This run uses the ASAP7 PDK with modified .lib files. The gates' delay, capacitance and power values were changed, so the results differ from those of the original ASAP7. The other PDK files (.lef, .gds, wire RC) are unchanged.

`config.mk`:
```
export PLATFORM = asap7
export DESIGN_NAME = pixel_feeder
export DESIGN_NICKNAME = d
export VERILOG_FILES = /design/src/rtl/pixel_feeder.sv
export SDC_FILE = /design/constraint.sdc
export NUM_CORES = 1
export LEC_CHECK = 0
export BUFFER_PORTS_ARGS = -buffer_cell BUFx2_ASAP7_75t_R
export CORE_MARGIN = 1.5
export CORE_UTILIZATION = 52
export CORNER = TC
export CTS_CLUSTER_DIAMETER = 30
export DETAILED_ROUTE_END_ITERATION = 16
export GPL_TIMING_DRIVEN = 0
export PLACE_DENSITY = 0.79
export RECOVER_POWER = 100
export SLEW_MARGIN = 40
export SYNTH_ARGS = -nofsm -noshare
export SYNTH_HDL_FRONTEND = slang
export SYNTH_SLANG_ARGS = --single-unit
export TC_NLDM_LIB_FILES = /design/modified/asap7sc7p5t_AO_RVT_TT_nldm_211120.lib /design/modified/asap7sc7p5t_INVBUF_RVT_TT_nldm_220122.lib /design/modified/asap7sc7p5t_OA_RVT_TT_nldm_211120.lib /design/modified/asap7sc7p5t_SIMPLE_RVT_TT_nldm_211120.lib /design/modified/asap7sc7p5t_SEQ_RVT_TT_nldm_220123.lib
```
`constraint.sdc`:
```
# times in ps, capacitances in fF
create_clock -name clk -period 657 [get_ports clk]
set_input_delay 65.7 -clock clk [delete_from_list [all_inputs] [get_ports clk]]
set_output_delay 65.7 -clock clk [all_outputs]
set_load 5 [all_outputs]
```
`src/rtl/pixel_feeder.sv`:
```
// pixel_feeder: transmit side of the CHIP pixel input interface.
// Collects a raster stream into ping-pong band buffers (LANES rows each) and
// replays every completed band column by column on five parallel lanes.
//
// state | meaning
// ------+-----------------------------------------------------------
// IDLE  | after reset; waiting for start, no input accepted
// RUN   | accepting pixels; completed bands are drained as they fill
// FLUSH | all pixels taken; waiting for the final band drain to end
// DONE  | frame finished; load_end held high until the next start
module pixel_feeder #(
  parameter int PIX_W = 5,
  parameter int IMG_W = 20,
  parameter int IMG_H = 20,
  parameter int LANES = 5
) (
  input  logic             clk,
  input  logic             reset,
  input  logic             start,
  input  logic [PIX_W-1:0] in_pixel,
  input  logic             in_valid,
  output logic             in_ready,
  output logic [PIX_W-1:0] pixel_in0,
  output logic [PIX_W-1:0] pixel_in1,
  output logic [PIX_W-1:0] pixel_in2,
  output logic [PIX_W-1:0] pixel_in3,
  output logic [PIX_W-1:0] pixel_in4,
  output logic             out_valid,
  output logic             load_end,
  output logic             frame_done
);

  localparam int BUF_D = LANES * IMG_W;
  localparam int BANDS = IMG_H / LANES;
  localparam int AW    = $clog2(2 * BUF_D);
  localparam int IW    = $clog2(BUF_D);
  localparam int CW    = $clog2(IMG_W + 1);
  localparam int BW    = $clog2(BANDS + 1);

  typedef enum logic [1:0] {S_IDLE, S_RUN, S_FLUSH, S_DONE} state_t;

  state_t           state_q, state_d;
  logic [IW-1:0]    wr_idx;
  logic [BW-1:0]    wr_band;
  logic             fill_sel;
  logic             drain_sel;
  logic [CW-1:0]    drain_col;
  logic [CW-1:0]    drain_left;
  logic             final_band;
  logic             last_beat_q;
  logic [PIX_W-1:0] lane_q [LANES];
  logic [PIX_W-1:0] mem [2*BUF_D];

  logic             accept, band_done, frame_last, start_ok, last_load;
  logic             rd_sel;
  logic [CW-1:0]    rd_col;
  logic [AW-1:0]    wr_addr;
  logic [AW-1:0]    rd_addr [LANES];

  // Handshake and band/frame completion decode. Within a band the raster
  // index (row%LANES)*IMG_W + col is simply the running pixel count.
  always_comb begin
    accept     = in_valid && in_ready;
    band_done  = accept && (wr_idx == IW'(BUF_D - 1));
    frame_last = band_done && (wr_band == BW'(BANDS - 1));
    start_ok   = start && ((state_q == S_IDLE) || (state_q == S_DONE));
    // The first beat of a band is read from the buffer being closed this edge;
    // column 0 of its last row was written long before, so no bypass is needed.
    rd_sel     = band_done ? fill_sel : drain_sel;
    rd_col     = band_done ? '0 : drain_col;
    last_load  = band_done ? (frame_last && (IMG_W == 1))
                           : ((drain_left == CW'(1)) && final_band);
    wr_addr    = (fill_sel ? AW'(BUF_D) : AW'(0)) + AW'(wr_idx);
    for (int r = 0; r < LANES; r++) begin
      rd_addr[r] = (rd_sel ? AW'(BUF_D) : AW'(0)) + AW'(r * IMG_W) + AW'(rd_col);
    end
  end

  // Band buffer storage; contents need no reset.
  always_ff @(posedge clk) begin
    if (accept) mem[wr_addr] <= in_pixel;
  end

  // FSM state register.
  always_ff @(posedge clk or negedge reset) begin
    if (!reset) state_q <= S_IDLE;
    else        state_q <= state_d;
  end

  // FSM next-state logic.
  always_comb begin
    state_d = state_q;
    case (state_q)
      S_IDLE:  if (start)       state_d = S_RUN;
      S_RUN:   if (frame_last)  state_d = S_FLUSH;
      S_FLUSH: if (last_beat_q) state_d = S_DONE;
      S_DONE:  if (start)       state_d = S_RUN;
      default:                  state_d = S_IDLE;
    endcase
  end

  // FSM outputs: input is only taken while filling.
  always_comb begin
    in_ready = (state_q == S_RUN);
  end

  // Fill pointers, drain sequencer and registered lane outputs.
  always_ff @(posedge clk or negedge reset) begin
    if (!reset) begin
      wr_idx      <= '0;
      wr_band     <= '0;
      fill_sel    <= 1'b0;
      drain_sel   <= 1'b0;
      drain_col   <= '0;
      drain_left  <= '0;
      final_band  <= 1'b0;
      last_beat_q <= 1'b0;
      out_valid   <= 1'b0;
      load_end    <= 1'b0;
      frame_done  <= 1'b0;
      for (int r = 0; r < LANES; r++) lane_q[r] <= '0;
    end else begin
      last_beat_q <= last_load;
      frame_done  <= last_beat_q;

      if (start_ok) begin
        wr_idx   <= '0;
        wr_band  <= '0;
        fill_sel <= 1'b0;
        load_end <= 1'b0;
      end else if (accept) begin
        if (band_done) begin
          wr_idx   <= '0;
          fill_sel <= ~fill_sel;
          wr_band  <= frame_last ? '0 : wr_band + BW'(1);
        end else begin
          wr_idx <= wr_idx + IW'(1);
        end
      end

      if (last_load) load_end <= 1'b1;

      // drain_left counts beats still owed after the one being loaded now
      if (band_done) begin
        drain_sel  <= fill_sel;
        drain_col  <= CW'(1);
        drain_left <= CW'(IMG_W - 1);
        final_band <= frame_last;
        out_valid  <= 1'b1;
        for (int r = 0; r < LANES; r++) lane_q[r] <= mem[rd_addr[r]];
      end else if (drain_left != '0) begin
        drain_col  <= drain_col + CW'(1);
        drain_left <= drain_left - CW'(1);
        out_valid  <= 1'b1;
        for (int r = 0; r < LANES; r++) lane_q[r] <= mem[rd_addr[r]];
      end else begin
        out_valid <= 1'b0;
        for (int r = 0; r < LANES; r++) lane_q[r] <= '0;
      end
    end
  end

  assign pixel_in0 = lane_q[0];
  assign pixel_in1 = lane_q[1];
  assign pixel_in2 = lane_q[2];
  assign pixel_in3 = lane_q[3];
  assign pixel_in4 = lane_q[4];

endmodule

```
`asap7_excerpts/config.mk`:
```
# Excerpt of asap7/config.mk
# A value set with ?= is a default, which the design's own settings replace.
export DONT_USE_CELLS          = *x1p*_ASAP7* *xp*_ASAP7*
export DONT_USE_CELLS          += SDF* ICG*
export MIN_ROUTING_LAYER       ?= M2
export MIN_CLK_ROUTING_LAYER   ?= M4
export MAX_ROUTING_LAYER       ?= M7
```
`asap7_excerpts/tech.lef`:
```
# Excerpt of asap7/lef/asap7_tech_1x_201209.lef
LAYER M1
  TYPE ROUTING ;
  DIRECTION VERTICAL ;
  PITCH 0.036 ;
  WIDTH 0.018 ;
END M1
LAYER M2
  TYPE ROUTING ;
  DIRECTION HORIZONTAL ;
  WIDTH 0.018 ;
  PITCH 0.045 0.036 ;
END M2
LAYER M3
  TYPE ROUTING ;
  DIRECTION VERTICAL ;
  PITCH 0.036 ;
  WIDTH 0.018 ;
END M3
LAYER M4
  TYPE ROUTING ;
  DIRECTION HORIZONTAL ;
  PITCH 0.048 ;
  WIDTH 0.024 ;
END M4
LAYER M5
  TYPE ROUTING ;
  DIRECTION VERTICAL ;
  PITCH 0.048 ;
  WIDTH 0.024 ;
END M5
LAYER M6
  TYPE ROUTING ;
  DIRECTION HORIZONTAL ;
  PITCH 0.064 ;
  WIDTH 0.032 ;
END M6
LAYER M7
  TYPE ROUTING ;
  DIRECTION VERTICAL ;
  PITCH 0.064 ;
  WIDTH 0.032 ;
  TYPE ROUTING ;
  DIRECTION VERTICAL ;
END M7
# Excerpt of asap7/lef/asap7sc7p5t_28_R_1x_220121a.lef
SITE asap7sc7p5t
  CLASS CORE ;
  SIZE 0.054 BY 0.270 ;
END asap7sc7p5t
```
`asap7_excerpts/setRC.tcl`:
```
# Excerpt of asap7/setRC.tcl
# Resistance in kohm and capacitance in fF, per um of wire. Final timing uses extracted values instead.
set_layer_rc -layer M2 -resistance 4.62311E-02 -capacitance 1.84542E-01
set_layer_rc -layer M3 -resistance 3.63251E-02 -capacitance 1.53955E-01
set_layer_rc -layer M4 -resistance 2.03083E-02 -capacitance 1.89434E-01
set_layer_rc -layer M5 -resistance 1.93005E-02 -capacitance 1.71593E-01
set_layer_rc -layer M6 -resistance 1.18619E-02 -capacitance 1.76146E-01
set_layer_rc -layer M7 -resistance 1.25311E-02 -capacitance 1.47030E-01
set_wire_rc -signal -resistance 3.23151E-02 -capacitance 1.73323E-01
set_wire_rc -clock -resistance 5.13971E-02 -capacitance 1.44549E-01
```
`asap7_excerpts/modified/cells.lib`:
```
/* modified .lib (not the original values) */
/* An excerpt, not the whole library; the values are the modified ones that the flow read. Cells:
   for some kinds of gate, the type with the most instances after synthesis of run 1. It also covers
   part of the worst setup path after synthesis of run 1. Delay tables are given for some arcs of
   that path, cut to the rows and columns near its slews and loads. The other tables are samples,
   cut to their first index points. Units and nominal conditions, the same in each file, are given
   once. Other cells, attributes and tables are omitted. */
/* /design/modified/asap7sc7p5t_AO_RVT_TT_nldm_211120.lib (modified) */
library (asap7sc7p5t_AO_RVT_TT_nldm_211120) {
  delay_model : table_lookup;
  capacitive_load_unit (1,ff);
  leakage_power_unit : "1pW";
  time_unit : "1ps";
  voltage_unit : "1V";
  nom_voltage : 0.7;
  lu_table_template (delay_template_7x7_x1) {
    variable_1 : input_net_transition;
    variable_2 : total_output_net_capacitance;
  }
  power_lut_template (power_template_7x7_x1) {
    variable_1 : input_transition_time;
    variable_2 : total_output_net_capacitance;
  }
  cell (AO21x1_ASAP7_75t_R) {
    area : 0.08748;
    leakage_power () {
      value : 322.746;
    }
    pin (Y) {
      direction : output;
      function : "(A1 * A2) + (B)";
      internal_power () {
        related_pin : "B";
        when : "(!A1 * !A2)";
        rise_power (power_template_7x7_x1) {
          index_1 ("5, 10");
          index_2 ("0.72, 1.44, 2.88");
          values ( \
            "0.0869219, 0.0904084, 0.0932627", \
            "0.0833443, 0.0866338, 0.0895931" \
          );
        }
      }
    }
    pin (A1) {
      direction : input;
      capacitance : 0.428139;
      rise_capacitance : 0.428139;
      fall_capacitance : 0.421559;
    }
    pin (A2) {
      direction : input;
      capacitance : 0.438915;
      rise_capacitance : 0.438915;
      fall_capacitance : 0.4386;
    }
    pin (B) {
      direction : input;
      capacitance : 0.439467;
      rise_capacitance : 0.434673;
      fall_capacitance : 0.439467;
    }
  }
  cell (AOI21x1_ASAP7_75t_R) {
    area : 0.11664;
    pin (Y) {
      direction : output;
      function : "(!A1 * !B) + (!A2 * !B)";
      timing () {
        related_pin : "A2";
        timing_sense : negative_unate;
        timing_type : combinational;
        cell_rise (delay_template_7x7_x1) {
          index_1 ("10, 20");
          index_2 ("0.36, 0.72");
          values ( \
            "8.67425, 9.881", \
            "10.5987, 11.9989" \
          );
        }
      }
    }
    pin (A1) {
      direction : input;
      capacitance : 0.85664;
      rise_capacitance : 0.846099;
      fall_capacitance : 0.85664;
    }
    pin (A2) {
      direction : input;
      capacitance : 0.741733;
      rise_capacitance : 0.741733;
      fall_capacitance : 0.741098;
    }
    pin (B) {
      direction : input;
      capacitance : 0.873465;
      rise_capacitance : 0.873465;
      fall_capacitance : 0.871948;
    }
  }
}
/* /design/modified/asap7sc7p5t_INVBUF_RVT_TT_nldm_220122.lib (modified) */
library (asap7sc7p5t_INVBUF_RVT_TT_nldm_211120) {
  lu_table_template (delay_template_7x7_x1) {
    variable_1 : input_net_transition;
    variable_2 : total_output_net_capacitance;
  }
  cell (BUFx2_ASAP7_75t_R) {
    area : 0.0729;
    leakage_power () {
      value : 196.453;
    }
    pin (Y) {
      direction : output;
      function : "A";
      timing () {
        related_pin : "A";
        timing_sense : positive_unate;
        timing_type : combinational;
        cell_fall (delay_template_7x7_x1) {
          index_1 ("10, 20, 40");
          index_2 ("2.88, 5.76");
          values ( \
            "21.8312, 26.7788", \
            "25.21, 30.0946", \
            "31.4163, 36.3834" \
          );
        }
      }
    }
    pin (A) {
      direction : input;
      capacitance : 0.42208;
      rise_capacitance : 0.42208;
      fall_capacitance : 0.422042;
    }
  }
  cell (INVx1_ASAP7_75t_R) {
    area : 0.04374;
    leakage_power () {
      value : 108.968;
    }
    pin (Y) {
      direction : output;
      function : "!A";
      timing () {
        related_pin : "A";
        timing_sense : negative_unate;
        timing_type : combinational;
        cell_fall (delay_template_7x7_x1) {
          index_1 ("40, 80, 160");
          index_2 ("1.44, 2.88, 5.76");
          values ( \
            "18.0008, 24.829, 35.3995", \
            "23.9551, 33.5286, 47.6139", \
            "31.5513, 44.8092, 64.3656" \
          );
        }
      }
    }
    pin (A) {
      direction : input;
      capacitance : 0.502142;
      rise_capacitance : 0.502142;
      fall_capacitance : 0.501914;
    }
  }
}
/* /design/modified/asap7sc7p5t_OA_RVT_TT_nldm_211120.lib (modified) */
library (asap7sc7p5t_OA_RVT_TT_nldm_211120) {
  lu_table_template (delay_template_7x7_x1) {
    variable_1 : input_net_transition;
    variable_2 : total_output_net_capacitance;
  }
  cell (OA21x2_ASAP7_75t_R) {
    area : 0.10206;
    leakage_power () {
      value : 248.951;
    }
    pin (Y) {
      direction : output;
      function : "(A1 * B) + (A2 * B)";
    }
    pin (A1) {
      direction : input;
      capacitance : 0.454841;
      rise_capacitance : 0.448659;
      fall_capacitance : 0.454841;
    }
    pin (A2) {
      direction : input;
      capacitance : 0.479611;
      rise_capacitance : 0.478818;
      fall_capacitance : 0.479611;
    }
    pin (B) {
      direction : input;
      capacitance : 0.469576;
      rise_capacitance : 0.469576;
      fall_capacitance : 0.463391;
    }
  }
  cell (OA31x2_ASAP7_75t_R) {
    area : 0.2187;
    pin (Y) {
      direction : output;
      function : "(A1 * B1) + (A2 * B1) + (A3 * B1)";
      timing () {
        related_pin : "A2";
        timing_sense : positive_unate;
        timing_type : combinational;
        cell_rise (delay_template_7x7_x1) {
          index_1 ("10, 20");
          index_2 ("1.44, 2.88");
          values ( \
            "23.0122, 26.3348", \
            "25.6038, 28.909" \
          );
        }
      }
    }
    pin (A1) {
      direction : input;
      capacitance : 0.72304;
      rise_capacitance : 0.709762;
      fall_capacitance : 0.72304;
    }
    pin (A2) {
      direction : input;
      capacitance : 0.72678;
      rise_capacitance : 0.714832;
      fall_capacitance : 0.72678;
    }
    pin (A3) {
      direction : input;
      capacitance : 0.872185;
      rise_capacitance : 0.872185;
      fall_capacitance : 0.870979;
    }
    pin (B1) {
      direction : input;
      capacitance : 0.411476;
      rise_capacitance : 0.411476;
      fall_capacitance : 0.40512;
    }
  }
}
/* /design/modified/asap7sc7p5t_SIMPLE_RVT_TT_nldm_211120.lib (modified) */
library (asap7sc7p5t_SIMPLE_RVT_TT_nldm_211120) {
  lu_table_template (delay_template_7x7_x1) {
    variable_1 : input_net_transition;
    variable_2 : total_output_net_capacitance;
  }
  power_lut_template (power_template_7x7_x1) {
    variable_1 : input_transition_time;
    variable_2 : total_output_net_capacitance;
  }
  cell (AND2x2_ASAP7_75t_R) {
    area : 0.08748;
    leakage_power () {
      value : 235.164;
    }
    pin (Y) {
      direction : output;
      function : "(A * B)";
      timing () {
        related_pin : "A";
        timing_sense : positive_unate;
        timing_type : combinational;
        cell_rise (delay_template_7x7_x1) {
          index_1 ("5, 10, 20");
          index_2 ("1.44, 2.88, 5.76");
          values ( \
            "16.6784, 19.7538, 25.0972", \
            "17.718, 20.7842, 26.1481", \
            "19.6994, 22.7604, 28.1106" \
          );
        }
      }
    }
    pin (A) {
      direction : input;
      capacitance : 0.367328;
      rise_capacitance : 0.367328;
      fall_capacitance : 0.357278;
    }
    pin (B) {
      direction : input;
      capacitance : 0.400005;
      rise_capacitance : 0.399779;
      fall_capacitance : 0.400005;
    }
  }
  cell (FAx1_ASAP7_75t_R) {
    area : 0.20412;
    leakage_power () {
      value : 545.326;
    }
    pin (CON) {
      direction : output;
      function : "(!A * !B) + (!A * !CI) + (!B * !CI)";
      timing () {
        related_pin : "A";
        timing_sense : negative_unate;
        timing_type : combinational;
        cell_rise (delay_template_7x7_x1) {
          index_1 ("5, 10, 20");
          index_2 ("0.72, 1.44");
          values ( \
            "13.9891, 18.0927", \
            "15.1543, 19.2972", \
            "17.2394, 21.377" \
          );
        }
      }
    }
    pin (SN) {
      direction : output;
      function : "(A * B * !CI) + (A * !B * CI) + (!A * B * CI) + (!A * !B * !CI)";
    }
    pin (A) {
      direction : input;
      capacitance : 1.84523;
      rise_capacitance : 1.84152;
      fall_capacitance : 1.84523;
    }
    pin (B) {
      direction : input;
      capacitance : 2.01668;
      rise_capacitance : 2.01582;
      fall_capacitance : 2.01668;
    }
    pin (CI) {
      direction : input;
      capacitance : 1.5094;
      rise_capacitance : 1.50722;
      fall_capacitance : 1.5094;
    }
  }
  cell (NAND2x1_ASAP7_75t_R) {
    area : 0.08748;
    leakage_power () {
      value : 177.909;
    }
    pin (Y) {
      direction : output;
      function : "(!A) + (!B)";
      timing () {
        related_pin : "A";
        timing_sense : negative_unate;
        timing_type : combinational;
        cell_rise (delay_template_7x7_x1) {
          index_1 ("5, 10, 20");
          index_2 ("0.72, 1.44");
          values ( \
            "7.05643, 9.07208", \
            "8.2229, 10.3047", \
            "10.7105, 12.7531" \
          );
        }
      }
    }
    pin (A) {
      direction : input;
      capacitance : 0.910968;
      rise_capacitance : 0.910968;
      fall_capacitance : 0.877653;
    }
    pin (B) {
      direction : input;
      capacitance : 0.911105;
      rise_capacitance : 0.909736;
      fall_capacitance : 0.911105;
    }
  }
  cell (NOR2x1_ASAP7_75t_R) {
    area : 0.08748;
    leakage_power () {
      value : 128.018;
    }
    pin (Y) {
      direction : output;
      function : "(!A * !B)";
      timing () {
        related_pin : "A";
        timing_sense : negative_unate;
        timing_type : combinational;
        cell_rise (delay_template_7x7_x1) {
          index_1 ("5, 10, 20");
          index_2 ("0.72, 1.44");
          values ( \
            "8.16661, 10.6354", \
            "9.48967, 11.9779", \
            "11.5903, 14.3591" \
          );
        }
      }
      internal_power () {
        related_pin : "B";
        rise_power (power_template_7x7_x1) {
          index_1 ("5, 10");
          index_2 ("0.72, 1.44");
          values ( \
            "0.285101, 0.290689", \
            "0.276062, 0.28466" \
          );
        }
      }
    }
    pin (A) {
      direction : input;
      capacitance : 0.951292;
      rise_capacitance : 0.915556;
      fall_capacitance : 0.951292;
    }
    pin (B) {
      direction : input;
      capacitance : 0.966321;
      rise_capacitance : 0.966321;
      fall_capacitance : 0.963974;
    }
  }
  cell (OR3x1_ASAP7_75t_R) {
    area : 0.08748;
    leakage_power () {
      value : 120.52;
    }
    pin (Y) {
      direction : output;
      function : "(A) + (B) + (C)";
      timing () {
        related_pin : "C";
        timing_sense : positive_unate;
        timing_type : combinational;
        cell_fall (delay_template_7x7_x1) {
          index_1 ("5, 10, 20, 40");
          index_2 ("0.72, 1.44, 2.88");
          values ( \
            "24.6053, 27.7514, 32.98", \
            "25.5851, 28.7503, 33.9865", \
            "27.423, 30.5838, 35.7983", \
            "30.6684, 33.8603, 39.1109" \
          );
        }
      }
    }
    pin (A) {
      direction : input;
      capacitance : 0.449547;
      rise_capacitance : 0.449547;
      fall_capacitance : 0.447953;
    }
    pin (B) {
      direction : input;
      capacitance : 0.420327;
      rise_capacitance : 0.411725;
      fall_capacitance : 0.420327;
    }
    pin (C) {
      direction : input;
      capacitance : 0.420544;
      rise_capacitance : 0.411139;
      fall_capacitance : 0.420544;
    }
  }
  cell (TIEHIx1_ASAP7_75t_R) {
    area : 0.04374;
    leakage_power () {
      value : 2.17455;
    }
    pin (H) {
      direction : output;
      function : "1";
    }
  }
  cell (XNOR2x2_ASAP7_75t_R) {
    area : 0.16038;
    leakage_power () {
      value : 480.17;
    }
    pin (Y) {
      direction : output;
      function : "(A * B) + (!A * !B)";
      timing () {
        related_pin : "A";
        timing_sense : positive_unate;
        timing_type : combinational;
        when : "B";
        cell_rise (delay_template_7x7_x1) {
          index_1 ("5, 10");
          index_2 ("1.44, 2.88, 5.76");
          values ( \
            "19.2159, 22.4589, 28.0281", \
            "20.2291, 23.4716, 29.0419" \
          );
        }
      }
    }
    pin (A) {
      direction : input;
      capacitance : 0.710038;
      rise_capacitance : 0.706927;
      fall_capacitance : 0.710038;
    }
    pin (B) {
      direction : input;
      capacitance : 0.686454;
      rise_capacitance : 0.686454;
      fall_capacitance : 0.610112;
    }
  }
}
/* /design/modified/asap7sc7p5t_SEQ_RVT_TT_nldm_220123.lib (modified) */
library (asap7sc7p5t_SEQ_RVT_TT_nldm_220123) {
  lu_table_template (delay_template_7x7) {
    variable_1 : input_net_transition;
    variable_2 : total_output_net_capacitance;
  }
  power_lut_template (passive_power_template_7x1) {
    variable_1 : input_transition_time;
  }
  cell (DFFASRHQNx1_ASAP7_75t_R) {
    area : 0.37908;
    pin (QN) {
      direction : output;
      function : "IQN";
      timing () {
        related_pin : "CLK";
        timing_sense : non_unate;
        timing_type : rising_edge;
        cell_rise (delay_template_7x7) {
          index_1 ("5, 10");
          index_2 ("2.88, 5.76, 11.52");
          values ( \
            "64.3516, 78.3176, 102.353", \
            "66.0631, 80.03, 104.066" \
          );
        }
      }
    }
    pin (CLK) {
      direction : input;
      capacitance : 0.36569;
      rise_capacitance : 0.36569;
      fall_capacitance : 0.364266;
    }
    pin (D) {
      direction : input;
      capacitance : 0.443726;
      rise_capacitance : 0.443726;
      fall_capacitance : 0.441416;
    }
    pin (RESETN) {
      direction : input;
      capacitance : 0.584434;
      rise_capacitance : 0.584434;
      fall_capacitance : 0.582486;
    }
    pin (SETN) {
      direction : input;
      capacitance : 0.852766;
      rise_capacitance : 0.85102;
      fall_capacitance : 0.852766;
    }
    ff (IQN,IQNN) {
      clear : "!SETN";
      clocked_on : "CLK";
      next_state : "!D";
      preset : "!RESETN";
    }
  }
  cell (DFFHQNx1_ASAP7_75t_R) {
    area : 0.2916;
    leakage_power () {
      value : 572.045;
    }
    pin (QN) {
      direction : output;
      function : "IQN";
    }
    pin (CLK) {
      direction : input;
      capacitance : 0.375041;
      rise_capacitance : 0.374829;
      fall_capacitance : 0.375041;
      internal_power () {
        when : "(!D * !QN)";
        fall_power (passive_power_template_7x1) {
          index_1 ("5, 10, 20");
          values ( \
            "0.550884, 0.547589, 0.541926" \
          );
        }
      }
    }
    pin (D) {
      direction : input;
      capacitance : 0.441469;
      rise_capacitance : 0.441469;
      fall_capacitance : 0.439008;
    }
    ff (IQN,IQNN) {
      clocked_on : "CLK";
      next_state : "!D";
    }
  }
}
```
# results with the modified .lib
## Word-level counts from Yosys, hierarchy flattened

Memory sizes are Yosys's and may differ from the RTL's.
Index checks and enable logic that the tools add are counted.

- Flip-flop bits (word level): 54
- RAM bits: 1000
- Bits of input ports: 9
- Output and inout port bits: 29
- Logic and storage cells: 88
- Memories kept: 1

- $add $sub $neg: 14
- Eq/ne operators: 9
- Mux-type cells: 31
- Bitwise gates (word level): 1
- Reduce and logical (&&, ||, !) cells: 15

Memories:

| memory | words | width | read ports | clocked after Yosys merged registers in | write ports | RTL line | RTL |
|---|---|---|---|---|---|---|---|
| mem | 200 | 5 | 5 | 0 | 1 | 52 | `logic [PIX_W-1:0] mem [2*BUF_D];` |

Operators by type and width:

| operator | number |
|---|---|
| $mux 25 | 2 |
| $add 8x5->8 | 5 |
| $mux 7 | 5 |
| $mux 5 | 5 |
| $add 8x6->8 const B | 2 |
| $mux 3 | 4 |
| $mux 1 | 11 |
| $add 7x7->8 | 1 |
| $add 7x7->8 const B | 1 |
| $add 8x5->8 const B | 1 |
| $reduce_bool 2->1 | 4 |
| $add 7x1->7 const B | 1 |
| $eq 7x7->1 const B | 1 |
| $mux 2 | 3 |
| $pmux 2 s3 | 1 |
| $add 5x1->5 const B | 1 |
| $eq 5x1->1 const B | 1 |
| $logic_and 1x1->1 | 5 |
| $reduce_bool 5->1 | 1 |
| $sub 5x1->5 const B | 1 |
| $eq 2x2->1 const B | 2 |
| $ne 2x1->1 const B | 2 |
| $add 3x1->3 const B | 1 |
| $eq 3x2->1 const B | 1 |
| 8 further kinds | 8 |

## Logic depth before layout (Yosys ltp)

Gate-level depths: netlist of run 1.
An unclocked memory read counts as a cell.

- Depth in word-level cells: 10
- Depth in mapped cells: 15
- Gate-level depth less buffers: 9

## Least setup slack after synthesis of run 1

OpenSTA, ideal clock, no wires.

- Path kind: register -> register
- Start: register wr_idx[4]
- End: register lane_q (netlist bit pixel_in3[4])
- Setup time: 18.5 ps
- Arrival: 353.3 ps
- Data required time: 638.5 ps
- Setup slack: 285.2 ps
- Stages on the path, launching flop included: 13
- Path buffers: 4
- Period minus slack after synthesis: 371.8 ps
- Cells stage by stage: DFFASRHQNx1 -> INVx1 -> OR4x1 -> BUFx3 -> OR3x1 -> BUFx3 -> BUFx2 -> BUFx2 -> AO22x1 -> OA211x2 -> OA33x2 -> AOI21x1 -> OA31x2

- Longest elaborated chain between the ends: 9
- Elaborated cells between the ends (all ways): 10
- Classes of those cells: add/sub: 2; eq/ne: 1; mux: 5; reduce/logical: 1; memory: 1

RTL lines:

| item | RTL line | RTL |
|---|---|---|
| start, declared | 43 | `logic [IW-1:0] wr_idx;` |
| start signal, assigned | 137 | `wr_idx <= wr_idx + IW'(1);` |
| $eq 7x7->1 * | 64 | `band_done = accept && (wr_idx == IW'(BUF_D - 1));` |
| $logic_and 1x1->1 * | 64 |  |
| $mux 1 | - |  |
| $mux 7 | 75 | `rd_addr[r] = (rd_sel ? AW'(BUF_D) : AW'(0)) + AW'(r * IMG_W) + AW'(rd_col);` |
| $add 8x6->8 | 75 |  |
| $add 8x5->8 | 75 |  |
| $mem_v2 200x5 | - |  |
| $mux 25 | 151 | `end else if (drain_left != '0) begin` |
| $mux 25 * | 144 | `if (band_done) begin` |
| end, declared | 51 | `logic [PIX_W-1:0] lane_q [LANES];` |

Every way passes the cells marked *; elsewhere a longest branch is shown, timed or not.
A chain may end at the register's enable or synchronous reset.

## Final worst setup path of run 1

- Start: register wr_idx[0]
- End: register lane_q (netlist bit pixel_in1[3])

- Longest elaborated chain between the ends: 9
- Elaborated cells between the ends (all ways): 10
- Classes of those cells: add/sub: 2; eq/ne: 1; mux: 5; reduce/logical: 1; memory: 1

RTL lines:

| item | RTL line |
|---|---|
| $eq 7x7->1 * | 64 |
| $logic_and 1x1->1 * | 64 |
| $mux 1 | - |
| $mux 7 | 75 |
| $add 8x5->8 (2 in a row) | 75 |
| $mem_v2 200x5 | - |
| $mux 25 | 151 |
| $mux 25 * | 144 |

Marks and branches as above.

## Cells and area after synthesis of run 1, for the excerpt's cell types

Cells by type:

| cell type | number | total area (sq um) |
|---|---|---|
| AO21x1 | 1127 | 98.590 |
| DFFHQNx1 | 1000 | 291.600 |
| NOR2x1 | 844 | 73.833 |
| BUFx2 | 570 | 41.553 |
| AND2x2 | 355 | 31.055 |
| NAND2x1 | 297 | 25.982 |
| OA21x2 | 281 | 28.679 |
| OR3x1 | 96 | 8.398 |
| INVx1 | 89 | 3.893 |
| DFFASRHQNx1 | 54 | 20.470 |
| AOI21x1 | 30 | 3.499 |
| XNOR2x2 | 11 | 1.764 |
| OA31x2 | 10 | 2.187 |
| FAx1 | 1 | 0.204 |
| TIEHIx1 | 1 | 0.044 |
| types not in the excerpt (30) | 1137 | 142.782 |
| all cells | 5903 | 774.533 |

## Slew, load and delay along the worst setup path after synthesis of run 1

OpenSTA, ideal clock, no wires.

- Path kind: register -> register
- Clock arrival at the launching flip-flop: 0.0 ps

Arc by arc:

| cell type | timing arc | edge in and out | input slew (ps) | fanout | output load (fF) | cell delay (ps) |
|---|---|---|---|---|---|---|
| DFFASRHQNx1 | CLK to QN | rise to rise | 0.0 | 5 | 3.04 | 63.4 |
| INVx1 | A to Y | rise to fall | 40.2 | 3 | 1.84 | 19.9 |
| OR4x1 | B to Y | fall to fall | 22.0 | 1 | 0.50 | 32.3 |
| BUFx3 | A to Y | fall to fall | 11.1 | 9 | 4.03 | 21.1 |
| OR3x1 | C to Y | fall to fall | 12.9 | 3 | 1.37 | 29.0 |
| BUFx3 | A to Y | fall to fall | 14.4 | 10 | 3.98 | 22.2 |
| BUFx2 | A to Y | fall to fall | 12.9 | 10 | 3.45 | 23.8 |
| BUFx2 | A to Y | fall to fall | 15.2 | 10 | 4.98 | 27.2 |
| AO22x1 | B2 to Y | fall to fall | 19.9 | 2 | 0.66 | 24.0 |
| OA211x2 | B to Y | fall to fall | 9.3 | 1 | 0.43 | 28.4 |
| OA33x2 | B2 to Y | fall to fall | 10.2 | 1 | 0.74 | 30.0 |
| AOI21x1 | A2 to Y | fall to rise | 12.1 | 1 | 0.71 | 10.3 |
| OA31x2 | A2 to Y | rise to rise | 14.1 | 1 | 0.44 | 21.8 |

- Arrival: 353.3 ps
- Data required time: 638.5 ps
- Setup slack: 285.2 ps

# results with the modified .lib
==> metrics, run 1 <==
DR vias/cell=9.988; fillcell total=7244; CTS tree=done; Final Cycle Share=82.81%; Leak=1517 nW; Clock Latency Late Sink=105 ps; register bit count reported by yosys=1054; number of global-route vias before repair=52306; Startpoint Class=flop; mapped cell area=774.5 um^2; first-pass GRT wire length=38.29 mm; Seq/Total Area, Yosys=40.29%; Worst Hold Path Cells=5; Initial Util=52.40%; Worst Hold End=state_q[1]; grt total ovfl=0; Primary FF master, synth=DFFHQNx1; min-delay src=start; worst rel slew slack=28.95%; Slew Viols, Final=0; Synth cell types=45; Ys Warns=1; FP Rows=142; TritonCTS Buffers=59; largest net degree at the start of global routing=36; Cell Count, Final, Fillers Out=6461; wire length per cell=4.528 um; core area=1478 um^2; H-tree levels=2; port bufs=32; post-detailed-routing wire length=29.26 mm; Synth Area per Inst=0.1312 um^2; Power Density=9422 nW/um^2; CTS Root Cell=BUFx8; FFs w/ async S/R, synth=5.123%; HPWL after DPL=20.76 mm; total power=7.666 mW; achievable frequency=1838 MHz; final setup vio count=0; n_diodes=0; GRT Util Overall=19.42%; die width=41.59 um; max-cap violation count=0; worst slew pin tran=227.4 ps; FF-to-FF Start=wr_idx[0]; drt first pass iters=5; R2R Setup Slk=113 ps; min-delay worst type=in -> reg; Final TNS setup=0 ps; CP Max Fanout=10; most frequent cells in the layout=AO21x1 (1127), DFFHQNx1 (1000), NOR2x1 (844), BUFx2 (627), AND2x2 (355); Ports=38; Die Ht=41.59 um; run status=finished clean; Synth Instances=5903; final count of hold timing violations=0; critical path type=reg -> reg; Sink Count=1054; placed instance count=6344; Final Skew=13.32 ps; CP Capture Type=flop; Hold Slack=6.964 ps; total number of vias=64533; share of layout cells above drive strength 1=31.86%; Die ar.=1730 um^2; Area growth, synth to finish=5.052%; RD Place Congestion=0.7943; most common cell after layout, fill and taps aside=AO21x1; Worst-path clk slew=17 ps; Clock Tree Buf Depth=3; Crit path required time=737 ps; Arr. time, crit path=624 ps; DRT iter0 DRCs=2196; Final Critical Period=544.1 ps; RSZ-0062 raised after global routing=false; Nets=6065; Worst R2R End=pixel_in1[3]; postcts setup bufs=0; VDD IR-drop max=4.229 mV; DRT antenna net count=0; R2R cell count=13; Util after Layout=55.04%; drt drc=0
-- kinds of logic after synthesis --
family / synth area share, %
AOI/OAI and AO/OA: 31.60
xor gates and xnor gates: 0.3727
adders and majority gates: 0.02635
buffers and inverters: 6.515
DFF: 40.29
other: 0.005647
and+or+nand+nor: 21.19
-- worst max-delay path, cell delays in order, from the launching register on --
cell	delay, ps
DFFASRHQNx1	53
BUFx2	29
OR2x2	32
OR4x1	34
BUFx2	32
OR3x1	32
BUFx2	27
NAND2x1	25
BUFx2	52
BUFx2	56
BUFx2	53
AND4x1	36
OA31x2	22
OA21x2	22
-- metal layers --
metal  vias up  track usage (%)  routed length (um)
M7           -           0.6463                 127
M6          45           0.7687                 335
M5         290            9.685                2506
M4        1703            12.74                6242
M3        7998            34.91               12210
M2       33603            38.48                7830
M1       20894                -                   -
-- through the flow --
step                      area [um^2]  setup WS (ps)
after detailed placement        789.6          156.7
after floorplan                 776.9          285.2
after global routing            813.7          124.3
after global placement          789.6          159.1
after CTS                       814.3          149.7
final                           813.7          112.9
-- how the worst max path moves through the flow --
stage,from,to
after floorplan,wr_idx[4],pixel_in3[4]
after global placement,wr_idx[1],pixel_in3[4]
after detailed placement,wr_idx[1],pixel_in3[4]
after CTS,wr_idx[1],pixel_in3[4]
after global routing,wr_idx[0],pixel_in3[3]
final,wr_idx[0],pixel_in1[3]
-- where the power goes --
part | switching [mW] | leakage [nW] | internal [mW]
Sequential | 0.129 | 555 | 2.17
Clock | 0.607 | 53.2 | 0.713
Combinational | 2.33 | 909 | 1.71
Total | 3.06 | 1520 | 4.60
-- registers in the layout, summed over array words and instances (netlist names) --
register / cells
drain_sel: 1
state_q: 2
wr_band: 3
pixel_in4: 5
last_beat_q: 1
fill_sel: 1
drain_col: 5
pixel_in2: 5
pixel_in1: 5
pixel_in0: 5
mem: 1000
load_end: 1
pixel_in3: 5
wr_idx: 7
final_band: 1
drain_left: 5
frame_done: 1
out_valid: 1
-- synthesized netlist by cell type (2+ instances only) --
master          n  share of area, %
OA211x2       214               3.2
BUFx4f          2             0.030
OA33x2         13              0.24
XOR2x2          7              0.14
OAI21x1        37              0.56
AND2x2        355               4.0
AND2x4          2             0.038
AO21x1       1127                13
AOI21x1        30              0.45
OAI22x1        31              0.58
AOI22x1        11              0.21
AO211x2        23              0.69
BUFx2         570               5.4
INVx1          89              0.50
AOI221x1        9              0.24
XNOR2x2        11              0.23
AOI211x1       23              0.52
BUFx3          33              0.37
OA21x2        281               3.7
OR4x1           6             0.079
OA22x2        213               4.0
AO221x1       148               2.8
OR3x1          96               1.1
OA31x2         10              0.28
DFFHQNx1     1000                38
AO32x1         33              0.50
NOR2x1        844               9.5
NAND2x1       297               3.4
AO22x1         50              0.85
BUFx12f         2             0.068
OR2x2          50              0.56
BUFx6f          9              0.17
DFFASRHQNx1    54               2.6
AND3x1        198               2.2
AND4x1         15              0.20
-- final cells by class --
cell class | instances | area, um^2 | share of cell area (%)
Buffer | 616 | 45.97 | 5.650
Tie cell | 54 | 2.362 | 0.2903
Inverter | 90 | 3.937 | 0.4838
Sequential cell | 1054 | 312.1 | 38.35
Multi-Input combinational cell | 4142 | 411.9 | 50.62
Clock inverter | 32 | 3.339 | 0.4103
Tap cell | 356 | 10.38 | 1.276
Clock buffer | 79 | 20.94 | 2.573
Timing Repair Buffer | 38 | 2.770 | 0.3405
-- what timing repair did --
item	in CTS	in global routing
setup endpoints to repair	0	0
hold buffers	6	0
endpoints found under the hold margin	55	0
gates resized for setup	0	0
Note: power is estimated with default switching activity, not from simulation.
==> run 2: changes to the inputs <==
--- a/config.mk
+++ b/config.mk
@@ -5,6 +5,7 @@
 export SDC_FILE = /design/constraint.sdc
 export NUM_CORES = 1
 export LEC_CHECK = 0
+export ABC_AREA = 1
 export BUFFER_PORTS_ARGS = -buffer_cell BUFx2_ASAP7_75t_R
 export CORE_MARGIN = 1.5
 export CORE_UTILIZATION = 52
@@ -12,7 +13,7 @@
 export CTS_CLUSTER_DIAMETER = 30
 export DETAILED_ROUTE_END_ITERATION = 16
 export GPL_TIMING_DRIVEN = 0
-export PLACE_DENSITY = 0.79
+export PLACE_DENSITY = 0.81
 export RECOVER_POWER = 100
 export SLEW_MARGIN = 40
 export SYNTH_ARGS = -nofsm -noshare
==> constraint.sdc (replaced) <==
# times in ps, capacitances in fF
create_clock -name clk -period 490 [get_ports clk]
set_input_delay 49 -clock clk [delete_from_list [all_inputs] [get_ports clk]]
set_output_delay 49 -clock clk [all_outputs]
set_load 5 [all_outputs]
# results with the modified .lib
==> run 2 against run 1 <==
- combinational power shrank 93%
- global-route usage is 0.93 points lower
- clock-buffer cell count is the same
- area after synthesis rose by 11%
- highest routed layer unchanged
- worst hold slack worse by 1.7 ps
- first-iteration DRC count down 30%
- wire length increased by 4.4%
- total power down 40%
==> metrics, run 2 <==
Synth cell types=37 (-18%); Sink Count=1054 (unchanged); most frequent cells in the layout=NAND2x1 (1194), NOR2x1 (1006), DFFHQNx1 (1000), AO21x1 (930), INVx1 (857); n_diodes=0 (unchanged); CP Capture Type=flop; DRT iter0 DRCs=1544 (-30%); max-cap violation count=0 (unchanged); Worst R2R End=pixel_in2[4]; CP Max Fanout=10 (unchanged); Ys Warns=1 (unchanged); largest net degree at the start of global routing=55 (+53%); wire length per cell=3.882 um (-14%); R2R cell count=15 (+2); RD Place Congestion=0.7422 (-6.6%); GRT Util Overall=18.49% (-0.93 points); Leak=1895 nW (+25%); Synth Area per Inst=0.1182 um^2 (-9.9%); Startpoint Class=flop; global-route M3 utilization=34.54% (-0.37 points); area share of the largest cell type after synthesis=33.91% (-3.7 points); Die Ht=43.67 um (+5.0%); Ports=38 (unchanged); Power Density=5094 nW/um^2 (-46%); grt peak-use layer=M2; HPWL after DPL=22.12 mm (+6.5%); Clock Latency Late Sink=110 ps (+4 ps); Die ar.=1907 um^2 (+10%); Top reg by flops=mem; drt drc=0 (unchanged); Critical Path Source=state_q[0]; worst rel slew slack=2.020% (-27 points); Crit path required time=570 ps (-167 ps); min-delay src=start; FF-to-FF Start=state_q[0]; VDD IR-drop max=3.416 mV (-19%); Primary FF master, synth=DFFHQNx1; port bufs=35 (+9.4%); Final Critical Period=486.5 ps (-57.57 ps); Area contributors post-synth=DFFHQNx1 (34%), NAND2x1 (12%), NOR2x1 (10%); Worst-path clk slew=14 ps (-3 ps); min-delay worst type=in -> reg; achievable frequency=2055 MHz (+12%); synth cell count leaders=NAND2x1 (1194), NOR2x1 (1006), DFFHQNx1 (1000); number of global-route vias before repair=57415 (+9.8%); Placed Area=875.9 um^2 (+11%); most common cell after layout, fill and taps aside=NAND2x1; Largest register FFs=1000 (unchanged); Arr. time, crit path=566 ps (-57 ps); RSZ-0062 raised after global routing=false; count leader, synth=NAND2x1; Final Skew=13.11 ps (-0.2056 ps); FP Rows=150 (+5.6%); TritonCTS Buffers=61 (+3.4%); critical path type=reg -> reg; R2R Setup Slk=3 ps (-109 ps); core area=1645 um^2 (+11%); FFs w/ async S/R, synth=5.123% (unchanged); Worst Hold Path Cells=5 (unchanged); Synth Instances=7276 (+23%); Final Cycle Share=99.29% (+16 points); cell taking the most area after synthesis=DFFHQNx1; DR vias/cell=8.712 (-13%); final count of hold timing violations=0 (unchanged); Clock Tree Buf Depth=3 (unchanged); area taken by multi-input logic gates=473.9 um^2 (+15%); Worst Hold End=fill_sel; H-tree levels=2 (unchanged); biggest registers after layout=mem: 1000 flops, wr_idx: 7 flops; drt first pass iters=6 (+1); Nets=7447 (+23%); Final TNS setup=0 ps (unchanged); mapped cell area=860.0 um^2 (+11%); grt total ovfl=0 (unchanged); DRT antenna net count=0 (unchanged); worst slew pin tran=313.5 ps (+86.17 ps); die width=43.67 um (+5.0%); first-pass GRT wire length=40.53 mm (+5.8%); Slew Viols, Final=0 (unchanged); total number of vias=68512 (+6.2%); run status=finished clean; Reg area=312.1 um^2 (unchanged); post-detailed-routing wire length=30.53 mm (+4.4%); GRT M2 Usage=36.08% (-2.4 points); fillcell total=8244 (+14%); grt M4 use=11.87% (-0.87 points); CTS Root Cell=BUFx8; CTS tree=done; final design area excluding fillers=901.6 um^2 (+11%); Initial Util=52.29% (-0.10 points); share of layout cells above drive strength 1=13.30% (-19 points); Seq/Total Area, Yosys=36.29% (-4.0 points); final setup vio count=0 (unchanged); Area growth, synth to finish=4.840%; register bit count reported by yosys=1054 (unchanged)
[run 2: changes by cell type after synthesis, sizes merged, moves of 213 or more]
cell,delta
OAI21,+470
INV,+773
AOI21,+572
OA22,-213
NAND2,+897
AND2,-253
[run 2: how the worst max path moves through the flow]
stage,end,slack (ps),cells past startpoint
after floorplan,pixel_in3[2],140,15
after global placement,pixel_in2[4],44,15
after detailed placement,pixel_in1[2],42,15
after CTS,pixel_in1[2],37,15
after global routing,pixel_in2[4],10,15
final,pixel_in2[4],3,15
[run 2: area by class of cell]
| class | count | share of cell area (%) |
|---|---|---|
| Tie cell | 54 | 0.2620 |
| Buffer | 483 | 4.001 |
| Inverter | 863 | 4.199 |
| Tap cell | 376 | 1.216 |
| Timing Repair Buffer | 45 | 0.3638 |
| Clock buffer | 79 | 2.380 |
| Multi-Input combinational cell | 4875 | 52.56 |
| Clock inverter | 35 | 0.4091 |
| Sequential cell | 1054 | 34.61 |
[run 2: cell families (layout without fill, tap and decap cells)]
kind of cell               Yosys count  after routing  synth area share (%)
other                                1             54              0.005086
xor gates and xnor gates             5              5               0.09324
adders and majority gates            1              1               0.02373
AOI/OAI and AO/OA                 2324           2324                 28.32
and+or+nand+nor                   2545           2545                 26.66
DFF                               1054           1054                 36.29
buffers and inverters             1346           1505                 8.607
[run 2: stage by stage]
step           utilization, %  setup WS [ps]  hold WS, ps  instances  power [mW]
6_report                54.82          3.479        5.216       7864       4.593
5_1_grt                 54.82          9.783        4.966       7864       4.638
4_1_cts                 54.84          36.92       0.2681       7864       4.559
3_5_place_dp            53.26          42.33        48.28       7740       2.836
3_3_place_gp            53.26          43.59        48.47       7740       2.831
2_1_floorplan               -          140.3        28.05       7329       2.775
[run 2: what timing repair did]
| item | 4_1_cts | 5_1_grt |
|---|---|---|
| hold buffers | 10 | 0 |
| setup buffers | 0 | 0 |
| hold endpoints to repair | 70 | 0 |
[run 2: critical path, cell delays in order (launching register included)]
cell         delay, ps
DFFASRHQNx1         66
INVx1               31
NAND3x2             18
NOR2x2              27
AOI21x1             23
NAND2x1             21
INVx1               18
NAND2x1             17
NAND2x1              9
INVx1                9
BUFx2               44
BUFx2               66
AOI211x1            38
OAI21x1             18
NAND2x1             11
NOR2x1              21
[run 2: power breakdown]
part / internal, mW / total [mW] / switching, mW
logic: 0.102 / 0.273 / 0.170
clock network: 0.988 / 1.82 / 0.835
registers: 2.47 / 2.50 / 0.0270
[run 2: routing by layer]
metal | vias up | wire length, um
M7 | - | 94
M6 | 19 | 346
M5 | 189 | 2193
M4 | 1425 | 6329
M3 | 7464 | 13310
M2 | 35992 | 8254
M1 | 23423 | -
==> run 3: changes to the inputs <==
--- a/config.mk
+++ b/config.mk
@@ -7,13 +7,14 @@
 export LEC_CHECK = 0
 export ABC_AREA = 1
 export BUFFER_PORTS_ARGS = -buffer_cell BUFx2_ASAP7_75t_R
+export CAP_MARGIN = 10
 export CORE_MARGIN = 1.5
 export CORE_UTILIZATION = 52
 export CORNER = TC
 export CTS_CLUSTER_DIAMETER = 30
 export DETAILED_ROUTE_END_ITERATION = 16
 export GPL_TIMING_DRIVEN = 0
-export PLACE_DENSITY = 0.81
+export PLACE_DENSITY = 0.79
 export RECOVER_POWER = 100
 export SLEW_MARGIN = 40
 export SYNTH_ARGS = -nofsm -noshare
==> constraint.sdc (replaced) <==
# times in ps, capacitances in fF
create_clock -name clk -period 460 [get_ports clk]
set_input_delay 46 -clock clk [delete_from_list [all_inputs] [get_ports clk]]
set_output_delay 46 -clock clk [all_outputs]
set_load 5 [all_outputs]
# results with the modified .lib
==> run 3 against run 2 <==
- the run now ends with negative setup slack unresolved
- register-to-register slack got worse by 16 ps
- clock skew fell by 3.0 ps
- wire length shrank 0.12%
- sequential power up 7%
- combinational power increased by 7.7%
- critical path depth is 1 lower
- sequential share of layout area about the same
- non-clock buffer count shrank 1
- via count down 0.27%
- largest cell class unchanged
==> metrics, run 3 (synthesis results as in run 2) <==
Ports=38 (unchanged); Cell Count, Final, Fillers Out=7871 (+0.089%); CTS tree=done; Final Critical Period=472.7 ps (-13.82 ps); grt total ovfl=0 (unchanged); grt peak-use layer=M2; Die Ht=43.67 um (unchanged); run status=complete, but fails checks; Startpoint Class=flop; failing checks=negative setup slack; Final TNS setup=-16.74 ps (-16.74 ps); Slew Viols, Final=0 (unchanged); biggest registers after layout=mem: 1000 flops, wr_idx: 7 flops; die width=43.67 um (unchanged); final count of hold timing violations=0 (unchanged); GRT Util Overall=18.55% (+0.054 points); min-delay worst type=in -> async; RSZ-0062 raised after global routing=true; achievable frequency=2115 MHz (+2.9%); Area growth, synth to finish=4.972%; worst slew pin tran=182.7 ps (-130.9 ps); Crit path required time=529 ps (-41 ps); postcts setup bufs=0 (unchanged); Worst R2R End=pixel_in2[3]; Arr. time, crit path=541 ps (-25 ps); largest net degree at the start of global routing=26 (-53%); first-pass GRT wire length=40.47 mm (-0.14%); HPWL after DPL=22.15 mm (+0.15%); CP Max Fanout=10 (unchanged); TritonCTS Buffers=67 (+9.8%); drt drc=0 (unchanged); Nets=7452 (+0.067%); Final Cycle Share=102.8% (+3.5 points); Die ar.=1907 um^2 (unchanged); DRT antenna net count=0 (unchanged); wire length per cell=3.874 um (-0.21%); Worst-path clk slew=14 ps (about the same); R2R Setup Slk=-13 ps (-16 ps); final worst slack=-12.70 ps (-16.18 ps); DRT iter0 DRCs=1654 (+7.1%); port bufs=35 (unchanged); most frequent cells in the layout=NAND2x1 (1193), NOR2x1 (1006), DFFHQNx1 (1000), AO21x1 (930), INVx1 (856); Initial Util=52.29% (unchanged); number of global-route vias before repair=56795 (-1.1%); RD Place Congestion=0.7348 (-1.0%); Largest register FFs=1000 (unchanged); n_diodes=0 (unchanged); share of layout cells above drive strength 1=13.41% (+0.11 points); worst rel slew slack=42.91% (+41 points); Sink Count=1054 (unchanged); Top reg by flops=mem; DR vias/cell=8.681 (-0.36%); drt first pass iters=6 (unchanged); placed instance count=7742 (+0.026%); grt M4 use=11.85% (-0.018 points); Final Skew=10.15 ps (-2.966 ps); Util after Layout=54.89% (+0.069 points); post-detailed-routing wire length=30.49 mm (-0.12%); most common cell after layout, fill and taps aside=NAND2x1; Clock Latency Late Sink=100 ps (-9 ps); CP Capture Type=flop; FP Rows=150 (unchanged); total number of vias=68325 (-0.27%); Leak=1899 nW (+0.21%); Power Density=5483 nW/um^2 (+7.6%); Clock Tree Buf Depth=3 (unchanged); FF-to-FF Start=wr_idx[0]; GRT M2 Usage=36.36% (+0.27 points); R2R cell count=14 (-1); core area=1645 um^2 (unchanged); H-tree levels=3 (+1); max-cap violation count=0 (unchanged); VDD IR-drop max=3.107 mV (-9.0%); final setup vio count=6 (+6); CTS Root Cell=BUFx8; critical path type=reg -> reg; global-route M3 utilization=35.02% (+0.48 points)
## run 3: what timing repair did
item                                    CTS  global route
resized for setup                         2            14
endpoints found under the hold margin    48             0
pin swaps                                 0             0
endpoints found under the setup margin    4            15
hold buffers                              8             0
## run 3: worst max path at each step
stage	end	start	cells past startpoint	slack (ps)
after global placement	pixel_in1[1]	state_q[0]	15	6
after detailed placement	pixel_in1[1]	state_q[0]	15	5
after CTS	pixel_in1[4]	state_q[0]	15	0.3
after global routing	pixel_in2[2]	state_q[0]	16	-0.2
final	pixel_in2[3]	wr_idx[0]	14	-13
after floorplan	pixel_in3[2]	state_q[1]	15	110
## run 3: per-stage QoR
stage	hold WS [ps]	cell area (um^2)	power, mW	setup slack [ps]
floorplan	25.05	862.3	2.956	110.3
global placement	47.46	875.9	3.017	5.971
detailed placement	47.39	876.5	3.024	5.173
CTS	1.388	903.1	4.915	0.3008
global route	4.642	902.8	5.006	-0.1719
finish	9.948	902.8	4.950	-12.70
## run 3: cell type report
class,instances,area [um^2]
buffer,482,36.29
clock buffer,91,22.60
clock inverter,31,3.397
fill,8495,741.8
inverter,863,37.88
multi-input combinational,4875,473.9
sequential,1054,312.1
tap,376,10.96
tie,54,2.362
timing repair buffer,45,3.281
## run 3: critical path: stages, from the launching register on
cell and delay [ps]:
DFFASRHQNx1 67, NOR2x1 24, INVx2 17, NOR2x2 25, NAND2x1 12, BUFx6f 22
NAND2x1 16, NAND2x1 12, NOR2x1 38, NOR2x2 49, INVx2 55, OAI21x1 26
NAND2x1 20, OAI21x1 18, AOI21x1 20
## run 3: power breakdown
group          switching, mW  internal (mW)
combinational          0.184          0.108
sequential            0.0292           2.64
clock                  0.899           1.09
## run 3: layer usage
metal	share of wire [%]	routed length, um
M2	28	8475
M3	44	13440
M4	20	6151
M5	7.2	2188
M6	0.62	189
M7	0.15	47
